$ cat config.mk
export PLATFORM = ihp-sg13g2
export DESIGN_NAME = memory_turn_ctrl_flat
export DESIGN_NICKNAME = d
export VERILOG_FILES = /design/src/rtl/memory_turn_ctrl_if.sv /design/src/rtl/memory_turn_ctrl.sv /design/src/flat_wrapper.sv
export SDC_FILE = /design/constraint.sdc
export NUM_CORES = 1
export LEC_CHECK = 0
export ABC_AREA = 1
export BUFFER_PORTS_ARGS = -buffer_cell sg13g2_buf_2
export CORE_MARGIN = 35
export CORE_UTILIZATION = 62
export CTS_CLUSTER_DIAMETER = 150
export CTS_CLUSTER_SIZE = 7
export DETAILED_ROUTE_END_ITERATION = 8
export PLACE_DENSITY = 0.87
export SYNTH_ARGS = -nofsm -noshare
export SYNTH_HDL_FRONTEND = slang
export SYNTH_SLANG_ARGS = --single-unit
$ cat constraint.sdc
create_clock -name clk -period 4.1 [get_ports clk]
set_clock_uncertainty 0.05 [all_clocks]
set_input_delay 0 -clock clk [delete_from_list [all_inputs] [get_ports clk]]
set_output_delay 0 -clock clk [all_outputs]
set_load 0.02 [all_outputs]
$ cat src/rtl/memory_turn_ctrl_if.sv
// Button/board/display bundle for the card-matching turn controller.
// The master side drives buttons and the board read. The slave side is the controller.
interface memory_turn_ctrl_if #(
  parameter int unsigned NUM_CELLS   = 16,
  parameter int unsigned NUM_PLAYERS = 2,
  parameter int unsigned VAL_W       = 3,
  parameter int unsigned SCORE_W     = 4
);
  localparam int unsigned IDX_W = $clog2(NUM_CELLS);
  localparam int unsigned PL_W  = (NUM_PLAYERS > 1) ? $clog2(NUM_PLAYERS) : 1;

  logic                           move;
  logic                           select;
  logic [VAL_W-1:0]               cell_val;
  logic [IDX_W-1:0]               cursor;
  logic [NUM_CELLS-1:0]           revealed;
  logic [NUM_CELLS-1:0]           matched;
  logic [PL_W-1:0]                cur_player;
  logic [NUM_PLAYERS*SCORE_W-1:0] scores;
  logic                           match_pulse;
  logic                           miss_pulse;
  logic                           game_over;

  modport master (
    output move, select, cell_val,
    input  cursor, revealed, matched, cur_player, scores,
           match_pulse, miss_pulse, game_over
  );

  modport slave (
    input  move, select, cell_val,
    output cursor, revealed, matched, cur_player, scores,
           match_pulse, miss_pulse, game_over
  );
endinterface

$ cat src/rtl/memory_turn_ctrl.sv
// Cursor, two-pick selection, compare/score and turn rotation for the
// card-matching game. Button inputs are levels; actions fire on rising edges.
module memory_turn_ctrl #(
  parameter int unsigned NUM_CELLS    = 16,
  parameter int unsigned NUM_PLAYERS  = 2,
  parameter int unsigned VAL_W        = 3,
  parameter int unsigned SCORE_W      = 4,
  parameter int unsigned SHOW_CYCLES  = 4,
  parameter int unsigned TURN_TIMEOUT = 0
) (
  input  logic              clk,
  input  logic              rst,
  memory_turn_ctrl_if.slave bus
);
  localparam int unsigned IDX_W = $clog2(NUM_CELLS);
  localparam int unsigned PL_W  = (NUM_PLAYERS > 1) ? $clog2(NUM_PLAYERS) : 1;
  localparam int unsigned SH_W  = $clog2(SHOW_CYCLES + 1);
  localparam int unsigned TO_W  = (TURN_TIMEOUT > 0) ? $clog2(TURN_TIMEOUT + 1) : 1;

  typedef enum logic [2:0] {S_FIRST, S_SECOND, S_COMPARE, S_SHOW, S_OVER} state_t;

  state_t                         state, state_nx;
  logic                           move_q, select_q, mv_e, sel_e;
  logic [IDX_W-1:0]               cursor_q, idx_a, idx_b;
  logic [NUM_CELLS-1:0]           revealed_q, matched_q, hit_a, hit_b;
  logic [PL_W-1:0]                player_q, next_player;
  logic [NUM_PLAYERS*SCORE_W-1:0] scores_q;
  logic [SCORE_W-1:0]             cur_score;
  logic [VAL_W-1:0]               val_a, val_b;
  logic [SH_W-1:0]                show_cnt;
  logic [TO_W-1:0]                to_cnt;
  logic                           match_q, miss_q, over_q;
  logic                           picking, valid_sel, do_pick, do_step, pair_eq;
  logic                           do_match, do_miss, show_last, timeout, all_done;

  // Edge-detect history; resets high so a button held through reset is not an edge
  always_ff @(posedge clk or negedge rst) begin
    if (!rst) begin
      move_q   <= 1'b1;
      select_q <= 1'b1;
    end else begin
      move_q   <= bus.move;
      select_q <= bus.select;
    end
  end

  assign mv_e  = bus.move & ~move_q;
  assign sel_e = bus.select & ~select_q;

  // State register
  always_ff @(posedge clk or negedge rst) begin
    if (!rst) state <= S_FIRST;
    else      state <= state_nx;
  end

  // Next-state decode
  always_comb begin
    state_nx = state;
    unique case (state)
      S_FIRST:   if (timeout) state_nx = S_FIRST;
                 else if (do_pick) state_nx = S_SECOND;
      S_SECOND:  if (do_pick) state_nx = S_COMPARE;
                 else if (timeout) state_nx = S_FIRST;
      S_COMPARE: state_nx = pair_eq ? (all_done ? S_OVER : S_FIRST) : S_SHOW;
      S_SHOW:    if (show_last) state_nx = S_FIRST;
      S_OVER:    state_nx = S_OVER;
      default:   state_nx = S_FIRST;
    endcase
  end

  // Per-state action decode feeding the datapath
  always_comb begin
    picking   = (state == S_FIRST) || (state == S_SECOND);
    valid_sel = sel_e && !matched_q[cursor_q] && !revealed_q[cursor_q];
    do_pick   = picking && valid_sel;
    // any select edge swallows a simultaneous move edge
    do_step   = picking && mv_e && !sel_e;
    pair_eq   = (val_a == val_b);
    do_match  = (state == S_COMPARE) && pair_eq;
    do_miss   = (state == S_COMPARE) && !pair_eq;
    show_last = (state == S_SHOW) && (show_cnt == SH_W'(SHOW_CYCLES - 1));
    timeout   = (TURN_TIMEOUT != 0) && picking && !do_pick &&
                (to_cnt == TO_W'(TURN_TIMEOUT - 1));
    hit_a = '0;
    hit_a[idx_a] = 1'b1;
    hit_b = '0;
    hit_b[idx_b] = 1'b1;
    all_done    = &(matched_q | hit_a | hit_b);
    cur_score   = scores_q[player_q*SCORE_W +: SCORE_W];
    next_player = (player_q == PL_W'(NUM_PLAYERS - 1)) ? '0 : player_q + 1'b1;
  end

  // Board, cursor, score and counter registers
  always_ff @(posedge clk or negedge rst) begin
    if (!rst) begin
      cursor_q   <= '0;
      revealed_q <= '0;
      matched_q  <= '0;
      player_q   <= '0;
      scores_q   <= '0;
      val_a      <= '0;
      val_b      <= '0;
      idx_a      <= '0;
      idx_b      <= '0;
      show_cnt   <= '0;
      to_cnt     <= '0;
      match_q    <= 1'b0;
      miss_q     <= 1'b0;
      over_q     <= 1'b0;
    end else begin
      if (do_step)
        cursor_q <= (cursor_q == IDX_W'(NUM_CELLS - 1)) ? '0 : cursor_q + 1'b1;
      if (do_pick) begin
        revealed_q[cursor_q] <= 1'b1;
        if (state == S_FIRST) begin
          val_a <= bus.cell_val;
          idx_a <= cursor_q;
        end else begin
          val_b <= bus.cell_val;
          idx_b <= cursor_q;
        end
      end
      if (do_match) begin
        matched_q  <= matched_q | hit_a | hit_b;
        revealed_q <= revealed_q & ~(hit_a | hit_b);
        if (cur_score != '1)
          scores_q[player_q*SCORE_W +: SCORE_W] <= cur_score + 1'b1;
      end
      if (show_last || timeout) begin
        revealed_q <= '0;
        player_q   <= next_player;
      end
      show_cnt <= (state == S_SHOW) ? show_cnt + 1'b1 : '0;
      // counter idles at zero outside the picking states, so entry to FIRST starts it clean
      to_cnt   <= (TURN_TIMEOUT != 0 && picking && !do_pick && !timeout) ? to_cnt + 1'b1 : '0;
      match_q  <= do_match;
      miss_q   <= do_miss || timeout;
      over_q   <= (state_nx == S_OVER);
    end
  end

  assign bus.cursor      = cursor_q;
  assign bus.revealed    = revealed_q;
  assign bus.matched     = matched_q;
  assign bus.cur_player  = player_q;
  assign bus.scores      = scores_q;
  assign bus.match_pulse = match_q;
  assign bus.miss_pulse  = miss_q;
  assign bus.game_over   = over_q;
endmodule
$ cat src/flat_wrapper.sv
// flat-port wrapper written by rule: the top's interface ports become plain ports
module memory_turn_ctrl_flat 
#(
  parameter int unsigned NUM_CELLS    = 16,
  parameter int unsigned NUM_PLAYERS  = 2,
  parameter int unsigned VAL_W        = 3,
  parameter int unsigned SCORE_W      = 4,
  parameter int unsigned SHOW_CYCLES  = 4,
  parameter int unsigned TURN_TIMEOUT = 0
)
  (clk, rst, bus_move, bus_select, bus_cell_val, bus_cursor, bus_revealed, bus_matched, bus_cur_player, bus_scores, bus_match_pulse, bus_miss_pulse, bus_game_over);
  memory_turn_ctrl_if #(.NUM_CELLS(NUM_CELLS), .NUM_PLAYERS(NUM_PLAYERS), .VAL_W(VAL_W), .SCORE_W(SCORE_W)) bus_i ();
  input  logic clk;
  input  logic rst;
  input wire logic [$bits(bus_i.move)-1:0] bus_move;
  input wire logic [$bits(bus_i.select)-1:0] bus_select;
  input wire logic [$bits(bus_i.cell_val)-1:0] bus_cell_val;
  output wire logic [$bits(bus_i.cursor)-1:0] bus_cursor;
  output wire logic [$bits(bus_i.revealed)-1:0] bus_revealed;
  output wire logic [$bits(bus_i.matched)-1:0] bus_matched;
  output wire logic [$bits(bus_i.cur_player)-1:0] bus_cur_player;
  output wire logic [$bits(bus_i.scores)-1:0] bus_scores;
  output wire logic [$bits(bus_i.match_pulse)-1:0] bus_match_pulse;
  output wire logic [$bits(bus_i.miss_pulse)-1:0] bus_miss_pulse;
  output wire logic [$bits(bus_i.game_over)-1:0] bus_game_over;
  assign bus_i.move = bus_move;
  assign bus_i.select = bus_select;
  assign bus_i.cell_val = bus_cell_val;
  assign bus_cursor = bus_i.cursor;
  assign bus_revealed = bus_i.revealed;
  assign bus_matched = bus_i.matched;
  assign bus_cur_player = bus_i.cur_player;
  assign bus_scores = bus_i.scores;
  assign bus_match_pulse = bus_i.match_pulse;
  assign bus_miss_pulse = bus_i.miss_pulse;
  assign bus_game_over = bus_i.game_over;
  memory_turn_ctrl #(.NUM_CELLS(NUM_CELLS), .NUM_PLAYERS(NUM_PLAYERS), .VAL_W(VAL_W), .SCORE_W(SCORE_W), .SHOW_CYCLES(SHOW_CYCLES), .TURN_TIMEOUT(TURN_TIMEOUT)) u_core (.clk(clk), .rst(rst), .bus(bus_i));
endmodule
==> results of run 1 <==
[logic make-up (layout without fill, tap and decap cells)]
family | after synthesis | count (layout) | synth area share
DFF | 69 | 69 | 0.487
xor gates and xnor gates | 10 | 10 | 0.0209
AOI/OAI and AO/OA | 93 | 93 | 0.128
and+or+nand+nor | 206 | 206 | 0.248
muxes | 10 | 10 | 0.0269
buffers and inverters | 76 | 172 | 0.0894
[sequential cells by signal, indices dropped and copies added, names as in the netlist]
signal,cells
u_core.bus.matched,16
u_core.bus.revealed,16
u_core.bus.scores,8
u_core.bus.cursor,4
u_core.idx_a,4
u_core.idx_b,4
u_core.show_cnt,3
u_core.val_a,3
u_core.val_b,3
u_core.state,2
u_core.bus.cur_player,1
u_core.bus.game_over,1
u_core.bus.match_pulse,1
u_core.bus.miss_pulse,1
u_core.move_q,1
u_core.select_q,1
[layer usage]
| metal | track usage | wire (um) | vias up |
|---|---|---|---|
| Metal1 | - | - | 1754 |
| Metal2 | 0.171 | 7680 | 1656 |
| Metal3 | 0.103 | 6570 | 178 |
| Metal4 | 0.00212 | 1090 | 6 |
| Metal5 | 0 | 48 | - |
[final cells by class]
class	instances	area [um2]	share of cell area
Sequential cell	69	3380	0.429
Inverter	61	348	0.0442
Multi-Input combinational cell	319	2940	0.373
Clock inverter	11	59.9	0.00760
Clock buffer	17	392	0.0498
Timing Repair Buffer	83	755	0.0959
[cell usage in the layout (no fill, tap or decap), types with 6 or more instances in the layout]
cell	n
inv_1	69
dfrbpq_1	69
nand2_1	67
buf_2	54
nor2_1	50
a21oi_1	46
o21ai_1	30
nand3_1	23
buf_1	23
nor3_1	21
nand2_2	18
buf_8	16
a22oi_1	11
nor2b_1	7
nor2_2	7
mux2_1	7
a21o_1	6
dlygate4sd3_1	6
[metrics by stage]
stage               hold slack (ps)  cell area (um2)  setup slack (ps)  cells  utilization
floorplan                     0.838             6940              2660    464            -
global placement               68.0             7320              2380    526        0.680
detailed placement             70.8             7320              2260    526        0.680
CTS                            81.5             7870              2240    560        0.731
global route                   79.0             7870              2040    560        0.731
finish                          104             7870              2220    560        0.731
[where the power goes]
group	switching (mW)	internal, mW
Clock	0.187	0.302
Combinational	0.632	0.349
Sequential	0.161	1.24
Total	0.980	1.89
[worst min-delay path by stage]
stage / start / slack (ps) / cells past startpoint / endpoint
after detailed placement: bus_move / 70 / 2 / u_core.move_q
after global placement: bus_select / 70 / 2 / u_core.select_q
after floorplan: bus_move / 0.8 / 1 / u_core.move_q
after CTS: bus_select / 80 / 3 / u_core.select_q
after global routing: bus_move / 80 / 3 / u_core.move_q
final: bus_move / 100 / 3 / u_core.move_q
[worst reg2reg max path, stage by stage (launching register included)]
cell,delay [ps]
dfrbpq_1,300
nand2_2,170
nor2_2,70
nor2_2,60
nand2_1,80
nand2_2,40
nand2_1,50
nor2b_1,80
nand3_1,310
nand3_1,210
buf_1,210
nand2_1,100
nand2_2,40
==> out/metrics.cfg, run 1 <==
[status]
status=finished, violations left
violations=fanout limit

[layout]
area_growth_pct=13.5
num-nets-final=558
drive_above_1_share=0.186
diodes=0
fillCellCount=490

[yosys]
ys_ff_latch=69
synth_cells=464
syn_nets=471
yosysSeqAreaShare=0.487
synthTopCellsByArea=dfrbpq_1, nand2_1, a21oi_1
synthesis.area_um2=6940
synth_common_cells=dfrbpq_1, nand2_1, inv_1, nor2_1, a21oi_1
yosys.cell_count.top_type=dfrbpq_1
synthFlopType=dfrbpq_1
ys_types=30
yosysTopAreaCell=dfrbpq_1
synth_warnings=1
avgSynthCellArea_um2=15.0
synth_top_area_share=0.487

[routing]
postRouteAntennaNets=0
drcViolationCount=0
wire_per_inst_um=27.5
first_pass_iters=4
drt-initial-drc-count=193
num_vias=3594
routed_wl_um=15400
via_per_inst=6.42

[sta]
slew_violations=0
fmax_ghz=0.533
fin_crit_ps=1880
setup_viol=0
fanout_violations=1
relSlewSlack=0.863
final.setup.tns_ps=0
rsz0062_at_grt=false
worst_slew_pin_slew_ps=343
hold_violations=0
fin_crit_sh=0.458

[power]
power.density_nw_per_um2=365
p_total_mw=2.87
leakage_nw=232
vdd_drop_max_uv=6470

[floorplan]
die_y_um=176
initial_core_util=0.644
num_tap_cells=0
die_w_um=176
ioPinCount=55
core_um2=10800
die_area_um2=30900
rows=27

[clock_tree]
clkLatencyLatePin_ps=340
clock_path_buffers=2
root_buffer=buf_4
clock-sinks=69
postCtsSetupBuffers=0
cts_tree=built
ctsHoldBuffers=6
htree_levels=4
path_clk_slew_ps=30
numCtsBuffers=17
cts_resized=0

[setup_path]
critical_path_class=flip-flop to flip-flop
crit_required_ps=4270
cp_num_cells=12
timing.rr.start=u_core.bus.cursor[0]
endpoint=u_core.bus.revealed[1]
cpPeakStageDelay_ps=310
start_kind=flip-flop
crit_buf_inv=1
worstPathCellList=nand2_2 -> nor2_2 -> nor2_2 -> nand2_1 -> nand2_2 -> nand2_1 -> nor2b_1 -> nand3_1 -> nand3_1 -> buf_1 -> nand2_1 -> nand2_2
r2r_end=u_core.bus.revealed[1]
endpoint_kind=flip-flop
crit_arrival_ps=2050
crit_fanout=8
cp-startpoint=u_core.bus.cursor[0]
ff2ff_setup_slack_ps=2220
rr_worst_depth=12
cpMaxStageDelayCell=nand3_1
cp_top_family=simple AND/OR/NAND/NOR gates

[global_routing]
grt-ovfl-total=0
grt_max_degree=17
grt_pass1_vias=3390
antenna_found_initial=0
grt_pass1_wl_um=23300
grt_usage=0.0671

[min_path]
hold_path_class=primary input to flip-flop

[placed_design]
gp_congestion=0.507
dp_hpwl_um=12200
io_buffers=54

[run]
drv_cap=0

No activity file was read; power rests on OpenSTA's default activity.
==> run 2, diff against run 1 <==
Settings changed: CORE_UTILIZATION 62 to 52, PLACE_DENSITY 0.87 to 0.78.
Clock period 4.1 ns to 1.62 ns, I/O delays scaled along.
==> run 2 against run 1 <==
Net effect: the run still ends with fanout limit unresolved; critical path depth is 3 higher; non-clock buffer count rose by 19; largest power group unchanged; sequential share of layout area down 1.0 points; sequential cell count unchanged; hold slack lost 1.1 ps; via count down 0.56%; global-route usage decreased by 0.56 points; routed wire length up 0.53%; count of clock-buffer cells in the layout did not move; sequential power rose to 2.5 times the previous value; die area rose by 11%.
==> out/metrics.cfg, run 2 (synthesis results as in run 1) <==
[run]
drv_cap=0  ; unchanged

[floorplan]
die_area_um2=34400  ; +11%
core_um2=12600  ; +17%
initial_core_util=0.550  ; -0.0944
rows=29  ; +7.4%
num_tap_cells=0  ; unchanged
ioPinCount=55  ; unchanged
die_y_um=186  ; +5.5%
die_w_um=186  ; +5.5%

[routing]
first_pass_iters=4  ; unchanged
drt-initial-drc-count=206  ; +6.7%
num_vias=3574  ; -0.56%
via_per_inst=6.17  ; -3.8%
postRouteAntennaNets=0  ; unchanged
drcViolationCount=0  ; unchanged
routed_wl_um=15500  ; +0.53%
wire_per_inst_um=26.7  ; -2.8%

[layout]
area_growth_pct=16.3
drive_above_1_share=0.199  ; +0.0129
num-nets-final=577  ; +3.4%
fin_cells=579  ; +3.4%
diodes=0  ; unchanged
final_cell_mix=inv_1, dfrbpq_1, nand2_1
fin_area_um2=8070  ; +2.5%

[min_path]
hold_path_class=primary input to flip-flop
hold_start=bus_move

[status]
status=finished, violations left
violations=fanout limit

[sta]
final.setup.tns_ps=0  ; unchanged
fanout_violations=1  ; unchanged
worst_slew_pin_slew_ps=303  ; -39.6 ps
rsz0062_at_grt=true
fin_crit_ps=1540  ; -333 ps
relSlewSlack=0.879  ; +0.0158
hold_violations=0  ; unchanged
fin_crit_sh=0.953  ; +0.495
slew_violations=0  ; unchanged
fin_ws_ps=76.9  ; -2150 ps
setup_viol=0  ; unchanged
fmax_ghz=0.648  ; +22%

[setup_path]
crit_required_ps=1780  ; -2490 ps
timing.rr.start=u_core.bus.cursor[0]
start_kind=flip-flop
crit_fanout=6  ; -2
cp-startpoint=u_core.bus.cursor[0]
endpoint_kind=flip-flop
crit_arrival_ps=1710  ; -340 ps
critical_path_class=flip-flop to flip-flop

[global_routing]
grt-ovfl-total=0  ; unchanged
antenna_found_initial=0  ; unchanged
grt_pass1_vias=3534  ; +4.2%
grt_pass1_wl_um=23800  ; +2.2%
grt_max_degree=17  ; unchanged
grt_usage=0.0614  ; -0.00565

[clock_tree]
clkLatencyLatePin_ps=330  ; about the same
numCtsBuffers=17  ; unchanged
cts_tree=built
path_clk_slew_ps=30  ; about the same
clock-sinks=69  ; unchanged
htree_levels=4  ; unchanged
clock_path_buffers=2  ; unchanged
root_buffer=buf_4

[placed_design]
place_area_um2=7480  ; +2.2%
gp_congestion=0.500  ; -1.4%
io_buffers=54  ; unchanged
place_inst=543  ; +3.2%
dp_hpwl_um=12200  ; +0.56%
post-place-ws_ps=39.4  ; -2220 ps

[power]
vdd_drop_max_uv=12400  ; +92%
leakage_nw=331  ; +42%
power.density_nw_per_um2=915  ; +150%

-- run 2: changes by cell type in the layout (fill, tap and decap cells not counted), sizes merged --
cell,previous run,this run
buf,94,113
-- run 2: worst max-delay path, cell delays in order (launching register included) --
cell	delay [ps]
dfrbpq_1	230
buf_4	140
inv_8	30
nand2_2	60
nor2_1	40
nor2_1	70
nand2_1	70
nand2_2	40
nand2_1	50
nor2b_1	90
nand3_1	120
nand3_1	80
buf_4	110
buf_1	120
nand2_1	90
nand2_2	30
-- run 2: cell type report --
| type | count | area (um2) |
|---|---|---|
| Fill cell | 674 | 4560 |
| Sequential cell | 69 | 3380 |
| Multi-Input combinational cell | 319 | 2950 |
| Timing Repair Buffer | 102 | 942 |
| Clock buffer | 17 | 392 |
| Inverter | 61 | 348 |
| Clock inverter | 11 | 59.9 |
-- run 2: stage by stage --
step / hold WS, ps / utilization / power [mW]
detailed placement: 70.6 / 0.593 / 6.10
global placement: 71.6 / 0.593 / 6.03
floorplan: 0.838 / - / 5.28
CTS: 87.9 / 0.636 / 7.36
finish: 103 / 0.639 / 7.38
global route: 82.7 / 0.639 / 7.80
-- run 2: per-layer routing --
| layer | global-route usage | routed length, um | vias up |
|---|---|---|---|
| Metal3 | 0.0971 | 6720 | 156 |
| Metal5 | 0 | 12 | - |
| Metal2 | 0.152 | 7920 | 1625 |
| Metal1 | - | - | 1788 |
| Metal4 | 0.00244 | 809 | 5 |
-- run 2: worst paths after layout --
kind | end | slack [ps] | cells past startpoint
max in group asynchronous | u_core.bus.cursor[2] | 800 | 4
min in group asynchronous | u_core.bus.match_pulse | 180 | 2
max reg2reg | u_core.bus.revealed[13] | 80 | 15
min | u_core.move_q | 100 | 3
min reg2reg | u_core.show_cnt[1] | 240 | 1
max | u_core.bus.revealed[13] | 80 | 15
-- run 2: where the power goes --
part / switching [mW] / total [mW] / internal (mW)
Sequential: 0.374 / 3.52 / 3.14
Clock: 0.482 / 1.25 / 0.764
Combinational: 1.64 / 2.62 / 0.977
Total: 2.50 / 7.38 / 4.88
-- run 2: what timing repair did --
item,in CTS,in global routing
hold buffers,6,0
setup buffers,0,2
setup endpoints to repair,0,21
resized for setup,0,4
hold endpoints to repair,13,0
==> run 3, diff against run 2 <==
Settings changed: BUFFER_PORTS_ARGS -buffer_cell sg13g2_buf_2 to -buffer_cell sg13g2_buf_4, PLACE_DENSITY 0.78 to 0.88.
==> run 3 against run 2 <==
Net effect: the flow still finishes with violations (fanout limit); cell count is 0.52% lower; clock power hardly changed; fmax is 1.9% higher; first-iteration DRC count is 11% higher; power is 2.2% higher; combinational power is 5% higher.
==> out/metrics.cfg, run 3 (synthesis results as in run 1) <==
[status]
status=finished, violations left
violations=fanout limit

[placed_design]
io_buffers=54  ; unchanged
place_inst=539  ; -0.74%
gp_congestion=0.528  ; +5.7%
post-place-ws_ps=36.4  ; -2.95 ps
dp_hpwl_um=12500  ; +2.3%
place_area_um2=7770  ; +3.8%

[floorplan]
ioPinCount=55  ; unchanged
rows=29  ; unchanged
die_area_um2=34400  ; unchanged
die_y_um=186  ; unchanged
initial_core_util=0.550  ; unchanged
num_tap_cells=0  ; unchanged
core_um2=12600  ; unchanged
die_w_um=186  ; unchanged

[clock_tree]
clkLatencyLatePin_ps=330  ; about the same
path_clk_slew_ps=30  ; about the same
root_buffer=buf_4
htree_levels=4  ; unchanged
clock_path_buffers=2  ; unchanged
numCtsBuffers=17  ; unchanged
cts_tree=built
clock-sinks=69  ; unchanged

[routing]
num_vias=3601  ; +0.76%
drcViolationCount=0  ; unchanged
postRouteAntennaNets=0  ; unchanged
first_pass_iters=5  ; +1
routed_wl_um=15700  ; +1.4%
via_per_inst=6.25  ; +1.3%
wire_per_inst_um=27.2  ; +1.9%
drt-initial-drc-count=228  ; +11%

[run]
drv_cap=0  ; unchanged

[global_routing]
grt_usage=0.0623  ; +0.000881
grt_pass1_vias=3550  ; +0.45%
grt-ovfl-total=0  ; unchanged
antenna_found_initial=0  ; unchanged
grt_max_degree=17  ; unchanged
grt_pass1_wl_um=24200  ; +1.9%

[layout]
area_growth_pct=20.4
final_util=0.662  ; +0.0230
drive_above_1_share=0.201  ; +0.00277
mostFrequentLayoutCell=inv_1
diodes=0  ; unchanged
fillCellCount=626  ; -7.1%
final_cell_mix=inv_1, dfrbpq_1, nand2_1
fin_area_um2=8360  ; +3.6%
fin_cells=576  ; -0.52%
num-nets-final=574  ; -0.52%

[sta]
final.setup.tns_ps=0  ; unchanged
fmax_ghz=0.660  ; +1.9%
fanout_violations=1  ; unchanged
setup_viol=0  ; unchanged
fin_crit_sh=0.935  ; -0.0177
fin_ws_ps=106  ; +28.7 ps
fin_crit_ps=1510  ; -28.7 ps
slew_violations=0  ; unchanged
hold_violations=0  ; unchanged
relSlewSlack=0.879  ; about the same
hold-worst-slack_ps=112  ; +8.68 ps
worst_slew_pin_slew_ps=305  ; +1.32 ps

[power]
leakage_nw=328  ; -0.80%
vdd_drop_max_uv=14800  ; +19%
p_total_mw=7.55  ; +2.2%
power.density_nw_per_um2=903  ; -1.3%

[setup_path]
critical_path_class=flip-flop to flip-flop
endpoint_kind=flip-flop
crit_required_ps=1790  ; about the same
start_kind=flip-flop
crit_arrival_ps=1680  ; -30 ps
crit_fanout=6  ; unchanged

[min_path]
hold_path_class=primary input to flip-flop

==> run 3: changes by cell type in the layout (fill, tap and decap cells not counted) <==
cell	change
nor2_1	-1
buf_4	+55
nor3_2	-1
buf_2	-56
buf_1	-3
buf_8	+1
nor2_2	+1
dfrbpq_2	+1
dfrbpq_1	-1
nor3_1	+1
==> run 3: where the power goes <==
group,internal [mW],switching (mW)
Combinational,1.12,1.63
Sequential,3.15,0.406
Clock,0.764,0.486
==> run 3: worst paths after layout <==
check | slack (ps) | cells past startpoint | from | endpoint
worst max-delay path | 110 | 13 | u_core.bus.cursor[1] | u_core.bus.revealed[14]
worst min-delay path | 110 | 3 | bus_move | u_core.move_q
worst max register to register | 110 | 13 | u_core.bus.cursor[1] | u_core.bus.revealed[14]
worst min register to register | 250 | 1 | u_core.show_cnt[0] | u_core.show_cnt[0]
max in group asynchronous | 780 | 4 | rst | u_core.bus.cursor[1]
min in group asynchronous | 170 | 2 | rst | u_core.bus.match_pulse
==> run 3: metal layers <==
metal / vias up / wire length, um / global-route usage
Metal4: 7 / 1190 / 0.00462
Metal3: 193 / 6910 / 0.0998
Metal1: 1782 / - / -
Metal5: - / 39 / 0
Metal2: 1619 / 7530 / 0.151
==> run 3: area by class of cell <==
class	instances	area [um2]	area share
clock buffers	17	392	0.0469
clock inverters	11	59.9	0.00716
inverters	61	348	0.0417
multi-input cells	319	2940	0.352
flip-flops and latches	69	3380	0.405
repair buffers	99	1230	0.148
==> run 3: timing repair <==
action	4_1_cts	5_1_grt
resized for setup	0	4
hold endpoints to repair	18	0
hold buffers	6	0
endpoints found under the setup margin	0	22
setup buffers	0	3
==> run 3: critical path: stages, from the launching register on <==
cell      delay [ps]
dfrbpq_1         240
inv_2             90
nand2_2           90
nor2_1            60
nor2_1            70
nand2_1           70
nand2_2           40
nand2_1           50
nor2b_1          100
nand3_1          140
nand3_1          110
buf_1            160
nand2_1           90
nand2_2           40
